### src/rtl/lock_pkg.sv
// Shared types and constants for the parameterised BCD password lock.
package lock_pkg;

  localparam int unsigned DIGIT_W = 4;
  localparam logic [DIGIT_W-1:0] ERR_CODE = 4'hE;

  typedef enum logic [1:0] {
    StEntry,
    StCheck,
    StLockout
  } lock_state_e;

endpackage

### src/rtl/lockout_timer.sv
// Lockout duration counter with a free-running LED flasher; done pulses in the last lockout cycle.
module lockout_timer #(
  parameter int unsigned LOCKOUT_CYCLES = 1024,
  parameter int unsigned FLASH_HALF     = 64
) (
  input  logic clk,
  input  logic clr,
  input  logic start,
  output logic led,
  output logic done
);

  localparam int unsigned TW = $clog2(LOCKOUT_CYCLES + 1);
  localparam int unsigned HW = $clog2(FLASH_HALF + 1);

  logic          active_q, active_d;
  logic [TW-1:0] cnt_q, cnt_d;
  logic [HW-1:0] ph_q, ph_d;
  logic          led_q, led_d;

  assign done = active_q && (cnt_q == TW'(LOCKOUT_CYCLES - 1));
  assign led  = led_q;

  always_comb begin
    active_d = active_q;
    cnt_d    = cnt_q;
    ph_d     = ph_q;
    led_d    = led_q;
    if (start) begin
      active_d = 1'b1;
      cnt_d    = '0;
      ph_d     = '0;
      led_d    = 1'b1;
    end else if (done) begin
      active_d = 1'b0;
      cnt_d    = '0;
      ph_d     = '0;
      led_d    = 1'b0;
    end else if (active_q) begin
      cnt_d = cnt_q + TW'(1);
      if (ph_q == HW'(FLASH_HALF - 1)) begin
        ph_d  = '0;
        led_d = ~led_q;
      end else begin
        ph_d = ph_q + HW'(1);
      end
    end
  end

  always_ff @(posedge clk or posedge clr) begin
    if (clr) begin
      active_q <= 1'b0;
      cnt_q    <= '0;
      ph_q     <= '0;
      led_q    <= 1'b0;
    end else begin
      active_q <= active_d;
      cnt_q    <= cnt_d;
      ph_q     <= ph_d;
      led_q    <= led_d;
    end
  end

endmodule

### src/rtl/param_lock_controller.sv
// BCD keypad lock: programs passwords into slots, checks unlock attempts against all valid
// slots in one cycle, and enforces a timed lockout after repeated failures.
module param_lock_controller
  import lock_pkg::*;
#(
  parameter int unsigned NUM_DIGITS     = 6,
  parameter int unsigned NUM_SLOTS      = 4,
  parameter int unsigned MAX_ERRORS     = 3,
  parameter int unsigned LOCKOUT_CYCLES = 1024,
  parameter int unsigned FLASH_HALF     = 64,
  localparam int unsigned SW = (NUM_SLOTS > 1) ? $clog2(NUM_SLOTS) : 1,
  localparam int unsigned CW = $clog2(NUM_DIGITS + 1),
  localparam int unsigned BW = DIGIT_W * NUM_DIGITS
) (
  input  logic               clk,
  input  logic               clr,
  input  logic               mode,
  input  logic [SW-1:0]      slot_sel,
  input  logic [DIGIT_W-1:0] digit_in,
  input  logic               digit_valid,
  input  logic               enter,
  input  logic               cancel,
  output logic [BW-1:0]      disp,
  output logic [CW-1:0]      digit_count,
  output logic               prog_ok,
  output logic               prog_err,
  output logic               unlock_ok,
  output logic               unlock_fail,
  output logic [3:0]         err_count,
  output logic               locked_out,
  output logic               led
);

  localparam logic [CW-1:0] Full   = CW'(NUM_DIGITS);
  localparam logic [3:0]    MaxErr = 4'(MAX_ERRORS);

  lock_state_e state_q, state_d;
  logic        mode_q;

  logic [BW-1:0] buf_q, buf_d, cand_q, cand_d;
  logic [CW-1:0] cnt_q, cnt_d, cand_cnt_q, cand_cnt_d;
  logic          bad_q, bad_d, cand_bad_q, cand_bad_d;

  logic [BW-1:0]        slot_q [NUM_SLOTS];
  logic [NUM_SLOTS-1:0] valid_q;
  logic [NUM_SLOTS-1:0] hit;
  logic                 slot_we;
  logic                 slot_in_range;
  logic                 match;

  logic [3:0] err_q, err_d, err_inc;
  logic       prog_ok_q, prog_ok_d, prog_err_q, prog_err_d;
  logic       unl_ok_q, unl_ok_d, unl_fail_q, unl_fail_d;
  logic       timer_start, timer_done;

  assign slot_in_range = 32'(slot_sel) < NUM_SLOTS;
  assign err_inc       = err_q + 4'd1;

  // Invalid slots are masked so a cleared slot of zeros can never match.
  always_comb begin
    for (int s = 0; s < NUM_SLOTS; s++) begin
      hit[s] = valid_q[s] && (slot_q[s] == cand_q);
    end
  end

  assign match = (cand_cnt_q == Full) && !cand_bad_q && (|hit);

  always_comb begin
    state_d     = state_q;
    buf_d       = buf_q;
    cnt_d       = cnt_q;
    bad_d       = bad_q;
    cand_d      = cand_q;
    cand_cnt_d  = cand_cnt_q;
    cand_bad_d  = cand_bad_q;
    err_d       = err_q;
    slot_we     = 1'b0;
    prog_ok_d   = 1'b0;
    prog_err_d  = 1'b0;
    unl_ok_d    = 1'b0;
    unl_fail_d  = 1'b0;
    timer_start = 1'b0;

    unique case (state_q)
      StEntry: begin
        if (cancel || (mode != mode_q)) begin
          buf_d = '0;
          cnt_d = '0;
          bad_d = 1'b0;
        end else if (enter) begin
          if (!mode) begin
            if ((cnt_q == Full) && !bad_q && slot_in_range) begin
              slot_we   = 1'b1;
              prog_ok_d = 1'b1;
            end else begin
              prog_err_d = 1'b1;
            end
          end else begin
            cand_d     = buf_q;
            cand_cnt_d = cnt_q;
            cand_bad_d = bad_q;
            state_d    = StCheck;
          end
          buf_d = '0;
          cnt_d = '0;
          bad_d = 1'b0;
        end else if (digit_valid && (cnt_q != Full)) begin
          for (int i = 0; i < NUM_DIGITS; i++) begin
            if (cnt_q == CW'(i)) begin
              buf_d[i*DIGIT_W +: DIGIT_W] = (digit_in > 4'd9) ? ERR_CODE : digit_in;
            end
          end
          cnt_d = cnt_q + CW'(1);
          if (digit_in > 4'd9) begin
            bad_d = 1'b1;
          end
        end
      end
      StCheck: begin
        if (match) begin
          unl_ok_d = 1'b1;
          err_d    = '0;
          state_d  = StEntry;
        end else begin
          unl_fail_d = 1'b1;
          err_d      = err_inc;
          if (err_inc == MaxErr) begin
            timer_start = 1'b1;
            state_d     = StLockout;
          end else begin
            state_d = StEntry;
          end
        end
      end
      StLockout: begin
        if (timer_done) begin
          err_d   = '0;
          state_d = StEntry;
        end
      end
      default: state_d = StEntry;
    endcase
  end

  always_ff @(posedge clk or posedge clr) begin
    if (clr) begin
      state_q    <= StEntry;
      mode_q     <= 1'b0;
      buf_q      <= '0;
      cnt_q      <= '0;
      bad_q      <= 1'b0;
      cand_q     <= '0;
      cand_cnt_q <= '0;
      cand_bad_q <= 1'b0;
      err_q      <= '0;
      prog_ok_q  <= 1'b0;
      prog_err_q <= 1'b0;
      unl_ok_q   <= 1'b0;
      unl_fail_q <= 1'b0;
      valid_q    <= '0;
      for (int s = 0; s < NUM_SLOTS; s++) begin
        slot_q[s] <= '0;
      end
    end else begin
      state_q    <= state_d;
      mode_q     <= mode;
      buf_q      <= buf_d;
      cnt_q      <= cnt_d;
      bad_q      <= bad_d;
      cand_q     <= cand_d;
      cand_cnt_q <= cand_cnt_d;
      cand_bad_q <= cand_bad_d;
      err_q      <= err_d;
      prog_ok_q  <= prog_ok_d;
      prog_err_q <= prog_err_d;
      unl_ok_q   <= unl_ok_d;
      unl_fail_q <= unl_fail_d;
      if (slot_we) begin
        slot_q[slot_sel]  <= buf_q;
        valid_q[slot_sel] <= 1'b1;
      end
    end
  end

  lockout_timer #(
    .LOCKOUT_CYCLES(LOCKOUT_CYCLES),
    .FLASH_HALF    (FLASH_HALF)
  ) u_lockout_timer (
    .clk  (clk),
    .clr  (clr),
    .start(timer_start),
    .led  (led),
    .done (timer_done)
  );

  assign disp        = buf_q;
  assign digit_count = cnt_q;
  assign prog_ok     = prog_ok_q;
  assign prog_err    = prog_err_q;
  assign unlock_ok   = unl_ok_q;
  assign unlock_fail = unl_fail_q;
  assign err_count   = err_q;
  assign locked_out  = (state_q == StLockout);

endmodule

### config.mk
export PLATFORM = asap7
export DESIGN_NAME = param_lock_controller
export DESIGN_NICKNAME = d
export VERILOG_FILES = /design/src/rtl/lock_pkg.sv /design/src/rtl/lockout_timer.sv /design/src/rtl/param_lock_controller.sv
export SDC_FILE = /design/constraint.sdc
export NUM_CORES = 1
export LEC_CHECK = 0
export BUFFER_PORTS_ARGS = -buffer_cell BUFx2_ASAP7_75t_R
export CAP_MARGIN = 5
export CORE_ASPECT_RATIO = 0.7
export CORE_MARGIN = 0.5
export CORE_UTILIZATION = 35
export CORNER = BC
export CTS_BUF_LIST = BUFx8_ASAP7_75t_R
export CTS_CLUSTER_DIAMETER = 25
export DETAILED_ROUTE_END_ITERATION = 6
export REMOVE_ABC_BUFFERS = 1
export SYNTH_ARGS = -nofsm -noshare
export SYNTH_HDL_FRONTEND = slang
export SYNTH_HIERARCHICAL = 1
export SYNTH_MINIMUM_KEEP_SIZE = 0
export SYNTH_SLANG_ARGS = --single-unit
### constraint.sdc
# times in ps, capacitances in fF
create_clock -name clk -period 480 [get_ports clk]
set_input_delay 24 -clock clk [delete_from_list [all_inputs] [get_ports clk]]
set_output_delay 24 -clock clk [all_outputs]
set_load 2 [all_outputs]
==> Word-level counts from Yosys, hierarchy flattened <==
Index checks and enable logic that the tools add are counted.
{ "word_totals": {"register_bits": 187, "input_bits": 12, "elab_cells": 165} }
{ "classes": {"addsub": 4, "order_cmp": 5, "n_eq_ne": 22, "n_mux": 62, "bitwise_logic": 4, "reduce_logical": 41} }
{ "ops": {"columns": ["op", "count"], "rows": [
  ["$bwmux 96", 1],
  ["$eq 24x24->1", 4],
  ["$mux 24", 4],
  ["$demux 24 s2", 1],
  ["$mux 4", 9],
  ["$mux 11", 3],
  ["$reduce_bool 3->1", 10],
  ["$mux 1", 28],
  ["$mux 7", 4],
  ["$reduce_and 3->1", 7],
  ["$eq 3x3->1 const B", 4],
  ["$mux 2", 6],
  ["$add 11x1->11 const B", 1],
  ["$eq 11x10->1 const B", 1],
  ["$logic_and 1x1->1", 11],
  ["$mux 3", 3],
  ["$pmux 4 s2", 1],
  ["$reduce_and 4->1", 2],
  ["$add 7x1->7 const B", 1],
  ["$eq 7x6->1 const B", 1],
  ["$eq 3x2->1 const B", 2],
  ["$ne 2x2->1 const B", 3],
  ["$pmux 2 s3", 1],
  ["$reduce_and 2->1", 3],
  ["other kinds (24)", 27]
]} }

==> Longest topological paths before layout <==
Gate-level depths: netlist of the first run.
{ "depth": {"depth_word": 8, "depth_mapped": 13, "mapped_depth_nobuf": 11} }

==> Modules after synthesis <==
Netlist of the first run, hierarchy kept.
{ "modules_own_cells": {"columns": ["module", "instances", "cells_each", "area_per_inst_um2"], "rows": [
  ["param_lock_controller", 1, 795, 125.257],
  ["lockout_timer", 1, 105, 15.499]
]} }

==> Worst setup path after synthesis of the first run <==
Ideal clock, no wire load.
{ "synth_path": {"path_type": "register -> register", "startpoint": "register cand_q[5]", "endpoint": "register u_lockout_timer.cnt_q[5]", "t_arrival_ps": 316.6, "path_slack_ps": 148.8, "path_stages_with_launch": 14, "path_cell_list": "DFFASRHQNx1 > BUFx6f > XOR2x1 > OR4x1 > OR5x1 > OR4x1 > OA21x2 > AO21x2 > AND2x2 > INVx1 > AO21x1 > BUFx2 > XOR2x2 > AND2x2"} }
{ "synth_via": {"elab_chain_cells": 7, "elab_cells_between_ends": 14, "classes_between": "4 x eq/ne; 3 x mux; 7 x reduce/logical"} }
{ "synth_lines": {"columns": ["element", "line_no", "source"], "rows": [
  ["start: declaration", "param_lock_controller.sv:40", "logic [BW-1:0] buf_q, buf_d, cand_q, cand_d;"],
  ["start signal: assignment", "param_lock_controller.sv:170", "cand_q <= cand_d;"],
  ["$eq 24x24->1", "param_lock_controller.sv:62", "hit[s] = valid_q[s] && (slot_q[s] == cand_q);"],
  ["$logic_and 1x1->1", "param_lock_controller.sv:62", null],
  ["$reduce_or 4->1 *", "param_lock_controller.sv:66", "assign match = (cand_cnt_q == Full) && !cand_bad_q && (|hit);"],
  ["$logic_and 1x1->1 *", "param_lock_controller.sv:66", null],
  ["$mux 1 *", "param_lock_controller.sv:120", "if (match) begin"],
  ["$mux 1 *", "param_lock_controller.sv:84", "unique case (state_q)"],
  ["$reduce_bool 3->1 (no source line) / $mux 11 (equally long branches)", null, null],
  ["end signal: assignment", "lockout_timer.sv:58", "cnt_q <= cnt_d;"],
  ["end: declaration", "lockout_timer.sv:17", "logic [TW-1:0] cnt_q, cnt_d;"]
]} }
Mark *: on every way between the ends. The rest lies on a longest branch, timed or not.
A chain may end at the register's enable or synchronous reset.

==> Worst setup path after layout of the first run <==
Same ends and word-level chain as after synthesis.

==> results_dict.tcl, run 1 <==
set metrics [dict create \
    hold_viol 0 \
    viasPerCell 7.44 \
    place_area_sq_um 152 \
    status "finished, final reports clean" \
    setup_slack_ps 92.1 \
    async_flop_share_pct 100 \
    grt_overflow 0 \
    grt_pass1_vias 7727 \
    cts_tree "done" \
    yosysUniqueCellTypes 44 \
    ios 49 \
    worst_setup_path_end_kind "register" \
    syn_inst 900 \
    drv_cap 0 \
    grt_first_pass_wirelength_mm 4.70 \
    ys_seq_area_share_pct 50.4 \
    die_area_sq_um 444 \
    die_y_um 17.8 \
    syn_to_final_growth_pct 12.2 \
    grt_usage_pct 8.72 \
    cellLeakagePower_nw 84.7 \
    powerDensity_nw_per_um2 11000 \
    min_period_ps 388 \
    rsz0062_at_grt "false" \
    fp-row-count 61 \
    skew_ps 5.98 \
    synth-compound-area-share_pct 17.1 \
    dp_cells 1215 \
    cts_root_buffer "BUFx8" \
    syn_area_per_cell_sq_um 0.156 \
    p_clk_share_pct 24.3 \
    worst-setup-path-type "register to register" \
    place_ws_ps 98.7 \
    n_antenna_cell 0 \
    initial_core_util_pct 35.7 \
    clockBufferDepth 2 \
    p_sw_mw 0.630 \
    cp_data_arrival_time_ps 425 \
    p_sw_share_pct 36.4 \
    reg2reg_from "cand_q[5]$_DFFE_PP0P_" \
    htreeDepth 4 \
    clk_latency_ps 54 \
    fillerInstances 1919 \
    cts_resized 0 \
    detail-route-antenna-nets 0 \
    required_ps 517 \
    design.core.area_sq_um 394 \
    multi_input_area_sq_um 61.4 \
    routabilityCongestion 0.579 \
    internal-power_mw 1.10 \
    postCtsHoldBufs 4 \
    grt_start_max_net_pins 121 \
    slew_headroom_pct 47.9 \
    drv_slew 0 \
    ir_worst_vdd_mv 3.20 \
    synth_fa_ha_area_share_pct 0 \
    synth_seq_cells 187 \
    synth-xor-area-share_pct 8.67 \
    worstMarginPinSlew_ps 167 \
    r2r_setup_slack_ps 92 \
    final-seq-area_sq_um 70.9 \
    ys_warn_count 33 \
    final.period_utilization_pct 80.8 \
    tns_ps 0 \
    p_total_mw 1.73 \
    fin_cells 1250 \
    wl_mm 3.16 \
    drive_gt1_share_pct 30.1 \
    syn_area_sq_um 141 \
    io_buffers 48 \
    setup_viol 0 \
    synth_flop_cell "DFFASRHQNx1" \
    cp-start-kind "register" \
    hold_path_class "primary input to asynchronous set/reset pin" \
    clk_pin_slew_ps 17 \
    cts_setup_buffers 0 \
    pwr-share-seq_pct 40.8 \
    yosys.area_share.simple_pct 17.8 \
    hold_slack_ps 1.80 \
    cts.sinks 187 \
    drt_iter0_drc 244 \
    critical_path.max_fanout 17 \
    comb_power_share_pct 34.9 \
    wl_per_cell_um 2.53 \
    hpwl_mm 2.29 \
    synth_comb_area_leader "simple AND/OR/NAND/NOR gates" \
    final_nets 1128 \
    dr.pass1.iters 3 \
    cp-startpoint "cand_q[5]$_DFFE_PP0P_" \
    drc 0 \
    finalCoreUtilization_pct 40.1 \
    clock.fmax_mhz 2580 \
    cts-buffers-inserted 17 \
    stdcell_area_sq_um 158 \
    die-width_um 25.0 \
    vias 9305 \
]
==> cell usage after synthesis (2+ instances only) <==
| master | instances | area share, % |
|---|---|---|
| XNOR2x2 | 8 | 0.91 |
| OAI22x1 | 7 | 0.73 |
| NOR3x1 | 2 | 0.23 |
| AO221x1 | 5 | 0.52 |
| INVx1 | 94 | 2.9 |
| NOR2x1 | 11 | 0.68 |
| AO22x1 | 10 | 0.93 |
| OR5x1 | 7 | 0.58 |
| OAI21x1 | 29 | 2.4 |
| AND3x1 | 13 | 0.81 |
| OA22x2 | 2 | 0.21 |
| OR2x2 | 6 | 0.37 |
| OA211x2 | 7 | 0.58 |
| OR3x1 | 60 | 3.7 |
| NAND2x1 | 120 | 7.5 |
| XOR2x2 | 67 | 7.6 |
| INVx2 | 2 | 0.083 |
| OA21x2 | 127 | 9.2 |
| AND2x2 | 18 | 1.1 |
| AO21x1 | 17 | 1.1 |
| OR4x1 | 26 | 1.9 |
| TIEHIx1 | 2 | 0.062 |
| BUFx3 | 9 | 0.56 |
| AND4x1 | 3 | 0.22 |
| AO32x1 | 3 | 0.25 |
| BUFx6f | 6 | 0.62 |
| DFFASRHQNx1 | 187 | 50 |
| AO222x2 | 3 | 0.37 |
| AOI21x1 | 5 | 0.41 |
| AND4x2 | 2 | 0.17 |
| BUFx2 | 29 | 1.5 |
==> final cells by class <==
| class | count | area share, % |
|---|---|---|
| flip-flops and latches | 187 | 44.9 |
| multi-input cells | 569 | 38.9 |
| tie cells | 187 | 5.18 |
| repair buffers | 58 | 2.81 |
| inverters | 96 | 2.70 |
| well taps | 122 | 2.25 |
| clock buffers | 17 | 1.88 |
| clock inverters | 14 | 1.39 |
==> flip-flops by register name, indices dropped and copies added (netlist names), 2 cells and up <==
register and cells:
cand_cnt_q 3, disp 24, slot_q 96, u_lockout_timer/cnt_q 11
valid_q 4, digit_count 3, state_q 2, cand_q 24
err_count 4, u_lockout_timer/ph_q 7
==> placed cells by master, fill, tap and decap left out, drive strengths merged, types with 2 or more instances in the layout <==
master / count
OAI21: 29
OR4: 27
AO21: 18
AOI21: 5
NAND2: 120
TIEHI: 187
AO221: 6
XNOR2: 8
AO222: 3
CKINVDC: 4
OR2: 6
NOR3: 2
OR3: 61
OA22: 2
AND3: 13
INV: 106
BUF: 75
OA211: 7
NOR2: 12
OA21: 127
AO22: 10
DFFASRHQN: 187
AND4: 5
AND2: 18
XOR2: 68
OR5: 8
OAI22: 7
AO32: 3
==> power groups by stage <==
stage | Clock [mW] | Combinational [mW] | Sequential, mW
4_1_cts | 0.424 | 0.601 | 0.707
5_1_grt | 0.441 | 0.626 | 0.714
2_1_floorplan | 0 | 0.507 | 0.713
3_5_place_dp | 0 | 0.599 | 0.719
3_3_place_gp | 0 | 0.600 | 0.717
6_report | 0.421 | 0.603 | 0.707
==> critical path, stage by stage, from the launching register on <==
cell and delay, ps:
DFFASRHQNx1 62, XOR2x1 26, OR4x1 27, OR5x1 33, OR4x1 26, OA21x2 17, AO21x2 24, AND2x2 27
INVx1 41, AO21x1 38, XOR2x2 33, AND2x2 14
==> cells by family after synthesis <==
kind of cell              Yosys count
xor gates and xnor gates           76
DFF                               187
and+or+nand+nor                   274
AOI/OAI and AO/OA                 219
buffers and inverters             142
other                               2
==> metal layers <==
| layer | routed length (um) | track usage (%) | up-vias |
|---|---|---|---|
| M1 | - | - | 3253 |
| M2 | 1450 | 25.2 | 5443 |
| M3 | 1340 | 14.3 | 556 |
| M4 | 325 | 2.78 | 53 |
| M5 | 43 | 1.30 | 0 |
| M6 | 0 | 0 | 0 |
| M7 | 0 | 0 | - |
==> final timing paths <==
path,end,depth (start not counted)
setup / recovery,u_lockout_timer/cnt_q[5]$_DFFE_PP0P_,11
hold / removal,mode_q$_DFF_PP0_,3
setup reg to reg,u_lockout_timer/cnt_q[5]$_DFFE_PP0P_,11
hold reg to reg,valid_q[3]$_DFFE_PP0P_,1
max in group asynchronous,cand_q[23]$_DFFE_PP0P_,4
min in group clk,disp[7]$_DFFE_PP0P_,3
Power figures use the tool's default switching activity.
==> inputs of run 2 (changes only) <==
clock period = 340 ps   (was 480 ps; I/O delays follow)
==> results_dict.tcl, run 2 (synthesis results as in run 1) <==
set metrics [dict create \
    status "finished, final reports clean" \
    pwr-share-seq_pct 38.5 \
    drive_gt1_share_pct 31.7 \
    finalCoreUtilization_pct 40.8 \
    drv_slew 0 \
    fillerInstances 1876 \
    final_nets 1155 \
    p_total_mw 2.52 \
    n_antenna_cell 0 \
    grt_overflow 0 \
    clockBufferDepth 2 \
    place_area_sq_um 154 \
    drt_iter0_drc 236 \
    drt-m2-wl_mm 1.47 \
    vias 9436 \
    cts.sinks 187 \
    slowest_delay_ps 49 \
    cellLeakagePower_nw 88.0 \
    grt_first_pass_wirelength_mm 4.82 \
    required_ps 385 \
    htreeDepth 4 \
    p_clk_share_pct 24.7 \
    cts_tree "done" \
    internal-power_mw 1.62 \
    wl_per_cell_um 2.51 \
    p_sw_mw 0.904 \
    drc 0 \
    detail-route-antenna-nets 0 \
    io_buffers 48 \
    clk_pin_slew_ps 19 \
    dr.pass1.iters 4 \
    worst_setup_path_end_kind "register" \
    skew_ps 5.21 \
    multi_input_area_sq_um 61.4 \
    initial_core_util_pct 35.7 \
    cp_data_arrival_time_ps 382 \
    grt_start_max_net_pins 54 \
    final_cell_mix "DFFASRHQNx1 (187), TIEHIx1 (187), OA21x2 (127)" \
    crit_top_cell "OR4x1" \
    die_y_um 17.8 \
    cts_root_buffer "BUFx8" \
    wl_m3_mm 1.33 \
    worstPathCellList "BUFx3 -> XOR2x2 -> OR4x1 -> OR4x1 -> OR4x1 -> OA21x2 -> AO21x2 -> AND2x2 -> INVx1 -> AO21x1 -> BUFx3 -> OAI21x1 -> OA211x2" \
    p_sw_share_pct 35.9 \
    cp-start-kind "register" \
    comb_power_share_pct 36.8 \
    die_area_sq_um 444 \
    final.period_utilization_pct 98.9 \
    worst-setup-path-type "register to register" \
    grt_usage_pct 8.94 \
    rsz0062_at_grt "false" \
    stdcell_area_sq_um 161 \
    hold_viol 0 \
    final-seq-area_sq_um 70.9 \
    ir_worst_vdd_mv 3.90 \
    routabilityCongestion 0.570 \
    die-width_um 25.0 \
    cts-buffers-inserted 17 \
    grt_pass1_vias 7884 \
    tns_ps 0 \
    drv_cap 0 \
    min_period_ps 336 \
    largest_register_ffs 96 \
    hold_slack_ps 0.105 \
    clock.fmax_mhz 2970 \
    cp_num_buf_inv 3 \
    slowest_stage "DFFASRHQNx1" \
    wl_mm 3.21 \
    fp-row-count 61 \
    ios 49 \
    critical_path.max_fanout 9 \
    hold_path_class "primary input to asynchronous set/reset pin" \
    design.core.area_sq_um 394 \
    regMostFlops "slot_q" \
    setup_viol 0 \
    viasPerCell 7.38 \
    slew_headroom_pct 49.9 \
    powerDensity_nw_per_um2 15700 \
    syn_to_final_growth_pct 14.3 \
    worstMarginPinSlew_ps 160 \
    clk_latency_ps 53 \
    crit_family "simple AND/OR/NAND/NOR gates" \
    hpwl_mm 2.35 \
    wl_m4_um 352 \
]
[run 2: cell count changes in the layout (fill, tap and decap cells not counted)]
| cell | before | now |
|---|---|---|
| BUFx6f | 2 | 5 |
| INVx4 | 3 | 1 |
| BUFx2 | 52 | 53 |
| INVx2 | 3 | 2 |
| CKINVDCx6p67 | 1 | 2 |
| BUFx3 | 4 | 27 |
| INVx1 | 93 | 94 |
| BUFx8 | 17 | 19 |
[run 2: worst paths after layout]
| kind | cells after the start | startpoint | endpoint | slack [ps] |
|---|---|---|---|---|
| max in group asynchronous | 5 | clr | slot_q[7]$_DFFE_PP0P_ | 231 |
| min | 4 | clr | err_count[3]$_DFFE_PP0P_ | 0.1 |
| min reg2reg | 1 | valid_q[2]$_DFFE_PP0P_ | valid_q[2]$_DFFE_PP0P_ | 39 |
| min in group clk | 4 | mode | mode_q$_DFF_PP0_ | 4 |
| max | 13 | cand_q[5]$_DFFE_PP0P_ | u_lockout_timer/cnt_q[6]$_DFFE_PP0P_ | 4 |
| max reg2reg | 13 | cand_q[5]$_DFFE_PP0P_ | u_lockout_timer/cnt_q[6]$_DFFE_PP0P_ | 4 |
[run 2: final cells by class]
type / instances / share of cell area, %
well taps: 122 / 2.21
clock buffers: 19 / 2.07
repair buffers: 85 / 4.32
flip-flops and latches: 187 / 44.1
multi-input cells: 569 / 38.2
tie cells: 187 / 5.08
inverters: 96 / 2.65
clock inverters: 13 / 1.46
[run 2: repair_timing]
action                     in CTS  in global routing
gates resized for setup         0                  0
setup buffers                   2                  7
hold buffers                    5                  0
setup endpoints to repair       2                  2
hold endpoints to repair       21                  0
[run 2: worst reg2reg max path: stages (launching register included)]
cell and delay (ps):
DFFASRHQNx1 49, BUFx3 20, XOR2x2 19, OR4x1 27, OR4x1 28, OR4x1 26, OA21x2 13, AO21x2 18
AND2x2 23, INVx1 27, AO21x1 23, BUFx3 20, OAI21x1 8, OA211x2 26
[run 2: per-stage QoR]
stage               setup WS, ps  instances
finish                      3.74       1278
global route               0.371       1278
CTS                         6.08       1271
detailed placement          3.72       1232
global placement            6.04       1232
floorplan                  -16.0       1039
[run 2: power groups by stage]
stage	Clock (mW)	Combinational [mW]	Sequential [mW]
3_3_place_gp	0	0.885	0.995
2_1_floorplan	0	0.715	1.01
6_report	0.622	0.929	0.971
3_5_place_dp	0	0.885	0.996
4_1_cts	0.625	0.898	0.976
5_1_grt	0.651	0.965	0.980
[run 2: metal layers]
layer	up-vias	global-route usage (%)	part of all wire, %
M1	3309	-	-
M2	5469	25.9	46
M3	588	14.4	41
M4	70	2.92	11
M5	0	1.63	1.7
M6	0	0	0
M7	-	0	0
==> inputs of run 3 (changes only) <==
--- a/config.mk
+++ b/config.mk
@@ -11,3 +11,3 @@
 export CORE_MARGIN = 0.5
-export CORE_UTILIZATION = 35
+export CORE_UTILIZATION = 47
 export CORNER = BC
@@ -16,2 +16,3 @@
 export DETAILED_ROUTE_END_ITERATION = 6
+export PLACE_DENSITY = 0.68
 export REMOVE_ABC_BUFFERS = 1
==> constraint.sdc (replaced) <==
# times in ps, capacitances in fF
create_clock -name clk -period 340 [get_ports clk]
set_input_delay 68 -clock clk [delete_from_list [all_inputs] [get_ports clk]]
set_output_delay 68 -clock clk [all_outputs]
set_load 2 [all_outputs]
==> results_dict.tcl, run 3 (synthesis results as in run 1) <==
set metrics [dict create \
    grt_pass1_vias 7979 \
    clock.fmax_mhz 3060 \
    cp_num_buf_inv 3 \
    setup_viol 0 \
    regMostFlops "slot_q" \
    fp-row-count 53 \
    grt_start_max_net_pins 54 \
    comb_power_share_pct 36.1 \
    tns_ps 0 \
    worst-setup-path-type "register to register" \
    hpwl_mm 2.28 \
    worst_setup_path_end_kind "register" \
    hold_path_class "primary input to register" \
    viasPerCell 7.59 \
    die_y_um 15.5 \
    n_antenna_cell 0 \
    worstMarginPinSlew_ps 129 \
    dp_cells 1220 \
    final_cell_mix "DFFASRHQNx1 (187), TIEHIx1 (187), OA21x2 (127)" \
    routabilityCongestion 0.595 \
    drc 0 \
    cp_data_arrival_time_ps 371 \
    drv_slew 0 \
    final_nets 1147 \
    setup_slack_ps 13.6 \
    die_area_sq_um 336 \
    skew_ps 4.54 \
    clk_pin_slew_ps 17 \
    place_ws_ps 10.5 \
    wl_per_cell_um 2.48 \
    grt_first_pass_wirelength_mm 4.69 \
    rsz0062_at_grt "false" \
    status "finished, final reports clean" \
    cts-buffers-inserted 17 \
    cp-start-kind "register" \
    wl_mm 3.11 \
    fillerInstances 1517 \
    slew_headroom_pct 59.7 \
    largest_register_ffs 96 \
    final-seq-area_sq_um 70.9 \
    min_period_ps 326 \
    vias 9503 \
    p_clk_share_pct 23.7 \
    grt_usage_pct 11.4 \
    drv_cap 0 \
    dr.pass1.iters 4 \
    fin_cells 1252 \
    slowest_delay_ps 48 \
    hold_viol 0 \
    grt_overflow 0 \
    required_ps 384 \
    final.period_utilization_pct 96.0 \
    drt_iter0_drc 210 \
    crit_family "simple AND/OR/NAND/NOR gates" \
    slowest_stage "DFFASRHQNx1" \
    cts_tree "done" \
    worstPathCellList "BUFx3 -> XOR2x2 -> OR4x1 -> OR4x1 -> OR4x1 -> OA21x2 -> AO21x2 -> AND2x2 -> INVx2 -> AO21x1 -> BUFx3 -> OAI21x1 -> OA211x2" \
    drive_gt1_share_pct 31.2 \
    ios 49 \
    clockBufferDepth 2 \
    pwr-share-seq_pct 40.2 \
    die-width_um 21.7 \
    design.core.area_sq_um 295 \
    crit_top_cell "OR4x1" \
    cts_root_buffer "BUFx8" \
    p_sw_mw 0.849 \
    syn_to_final_growth_pct 12.7 \
    ir_worst_vdd_mv 5.47 \
    multi_input_area_sq_um 61.4 \
    initial_core_util_pct 47.7 \
    critical_path.max_fanout 8 \
    htreeDepth 4 \
    powerDensity_nw_per_um2 15500 \
    io_buffers 48 \
    cts.sinks 187 \
    p_sw_share_pct 34.6 \
    internal-power_mw 1.61 \
    detail-route-antenna-nets 0 \
    cellLeakagePower_nw 88.3 \
    clk_latency_ps 51 \
]
-- run 3: cell count changes in the layout (fill, tap and decap cells not counted), sizes merged --
| cell | before | now |
|---|---|---|
| BUF | 104 | 98 |
| CKINVDC | 5 | 0 |
| INV | 104 | 105 |
-- run 3: cell type report --
type	count	area share (%)
tie	187	5.16
inverter	96	2.69
clock inverter	9	0.368
timing repair buffer	77	4.14
multi-input combinational	569	38.7
clock buffer	21	2.32
tap	106	1.95
sequential	187	44.7
-- run 3: layer usage --
| metal | up-vias | GRT usage (%) | share of wire [%] | routed length, um |
|---|---|---|---|---|
| M7 | - | 0 | 0 | 0 |
| M6 | 0 | 0 | 0.13 | 4 |
| M5 | 4 | 2.34 | 1.7 | 52 |
| M4 | 59 | 4.05 | 14 | 444 |
| M3 | 731 | 18.7 | 43 | 1320 |
| M2 | 5418 | 31.7 | 41 | 1280 |
| M1 | 3291 | - | - | - |
-- run 3: stage by stage --
| stage | utilization [%] | instance area (sq um) | total power, mW | hold slack, ps |
|---|---|---|---|---|
| finish | 53.7 | 159 | 2.46 | 20.2 |
| global route | 53.7 | 159 | 2.53 | 17.1 |
| CTS | 53.7 | 158 | 2.45 | 17.5 |
| detailed placement | 52.2 | 154 | 1.88 | 37.0 |
| global placement | 52.2 | 154 | 1.88 | 37.2 |
| floorplan | - | 145 | 1.72 | 35.3 |
-- run 3: final timing paths --
kind / start / to / slack (ps) / depth (start not counted)
setup / recovery: cand_q[5]$_DFFE_PP0P_ / u_lockout_timer/cnt_q[6]$_DFFE_PP0P_ / 14 / 13
hold / removal: mode / mode_q$_DFF_PP0_ / 20 / 1
setup reg to reg: cand_q[5]$_DFFE_PP0P_ / u_lockout_timer/cnt_q[6]$_DFFE_PP0P_ / 14 / 13
hold reg to reg: valid_q[3]$_DFFE_PP0P_ / valid_q[3]$_DFFE_PP0P_ / 39 / 1
max in group asynchronous: clr / slot_q[79]$_DFFE_PP0P_ / 216 / 3
min in group asynchronous: clr / mode_q$_DFF_PP0_ / 30 / 2
-- run 3: power by group through the flow --
stage	clock [mW]	combinational, mW	sequential, mW
CTS	0.585	0.878	0.988
detailed placement	0	0.875	1.00
global route	0.608	0.922	0.996
floorplan	0	0.715	1.01
finish	0.581	0.888	0.987
global placement	0	0.876	1.00
-- run 3: worst reg2reg max path, delay by kind of cell, from the launching register on --
kind            cells  stage delay (ps)
compound gates      5               90
xor+xnor            1               20
buf+inv             3               60
flops               1               48
simple gates        4              102
-- run 3: repair_timing --
| item | in CTS | in global routing |
|---|---|---|
| hold buffers | 0 | 0 |
| endpoints found under the setup margin | 0 | 2 |
| gates resized for setup | 0 | 1 |
| hold endpoints to repair | 0 | 0 |
| setup buffers | 0 | 2 |
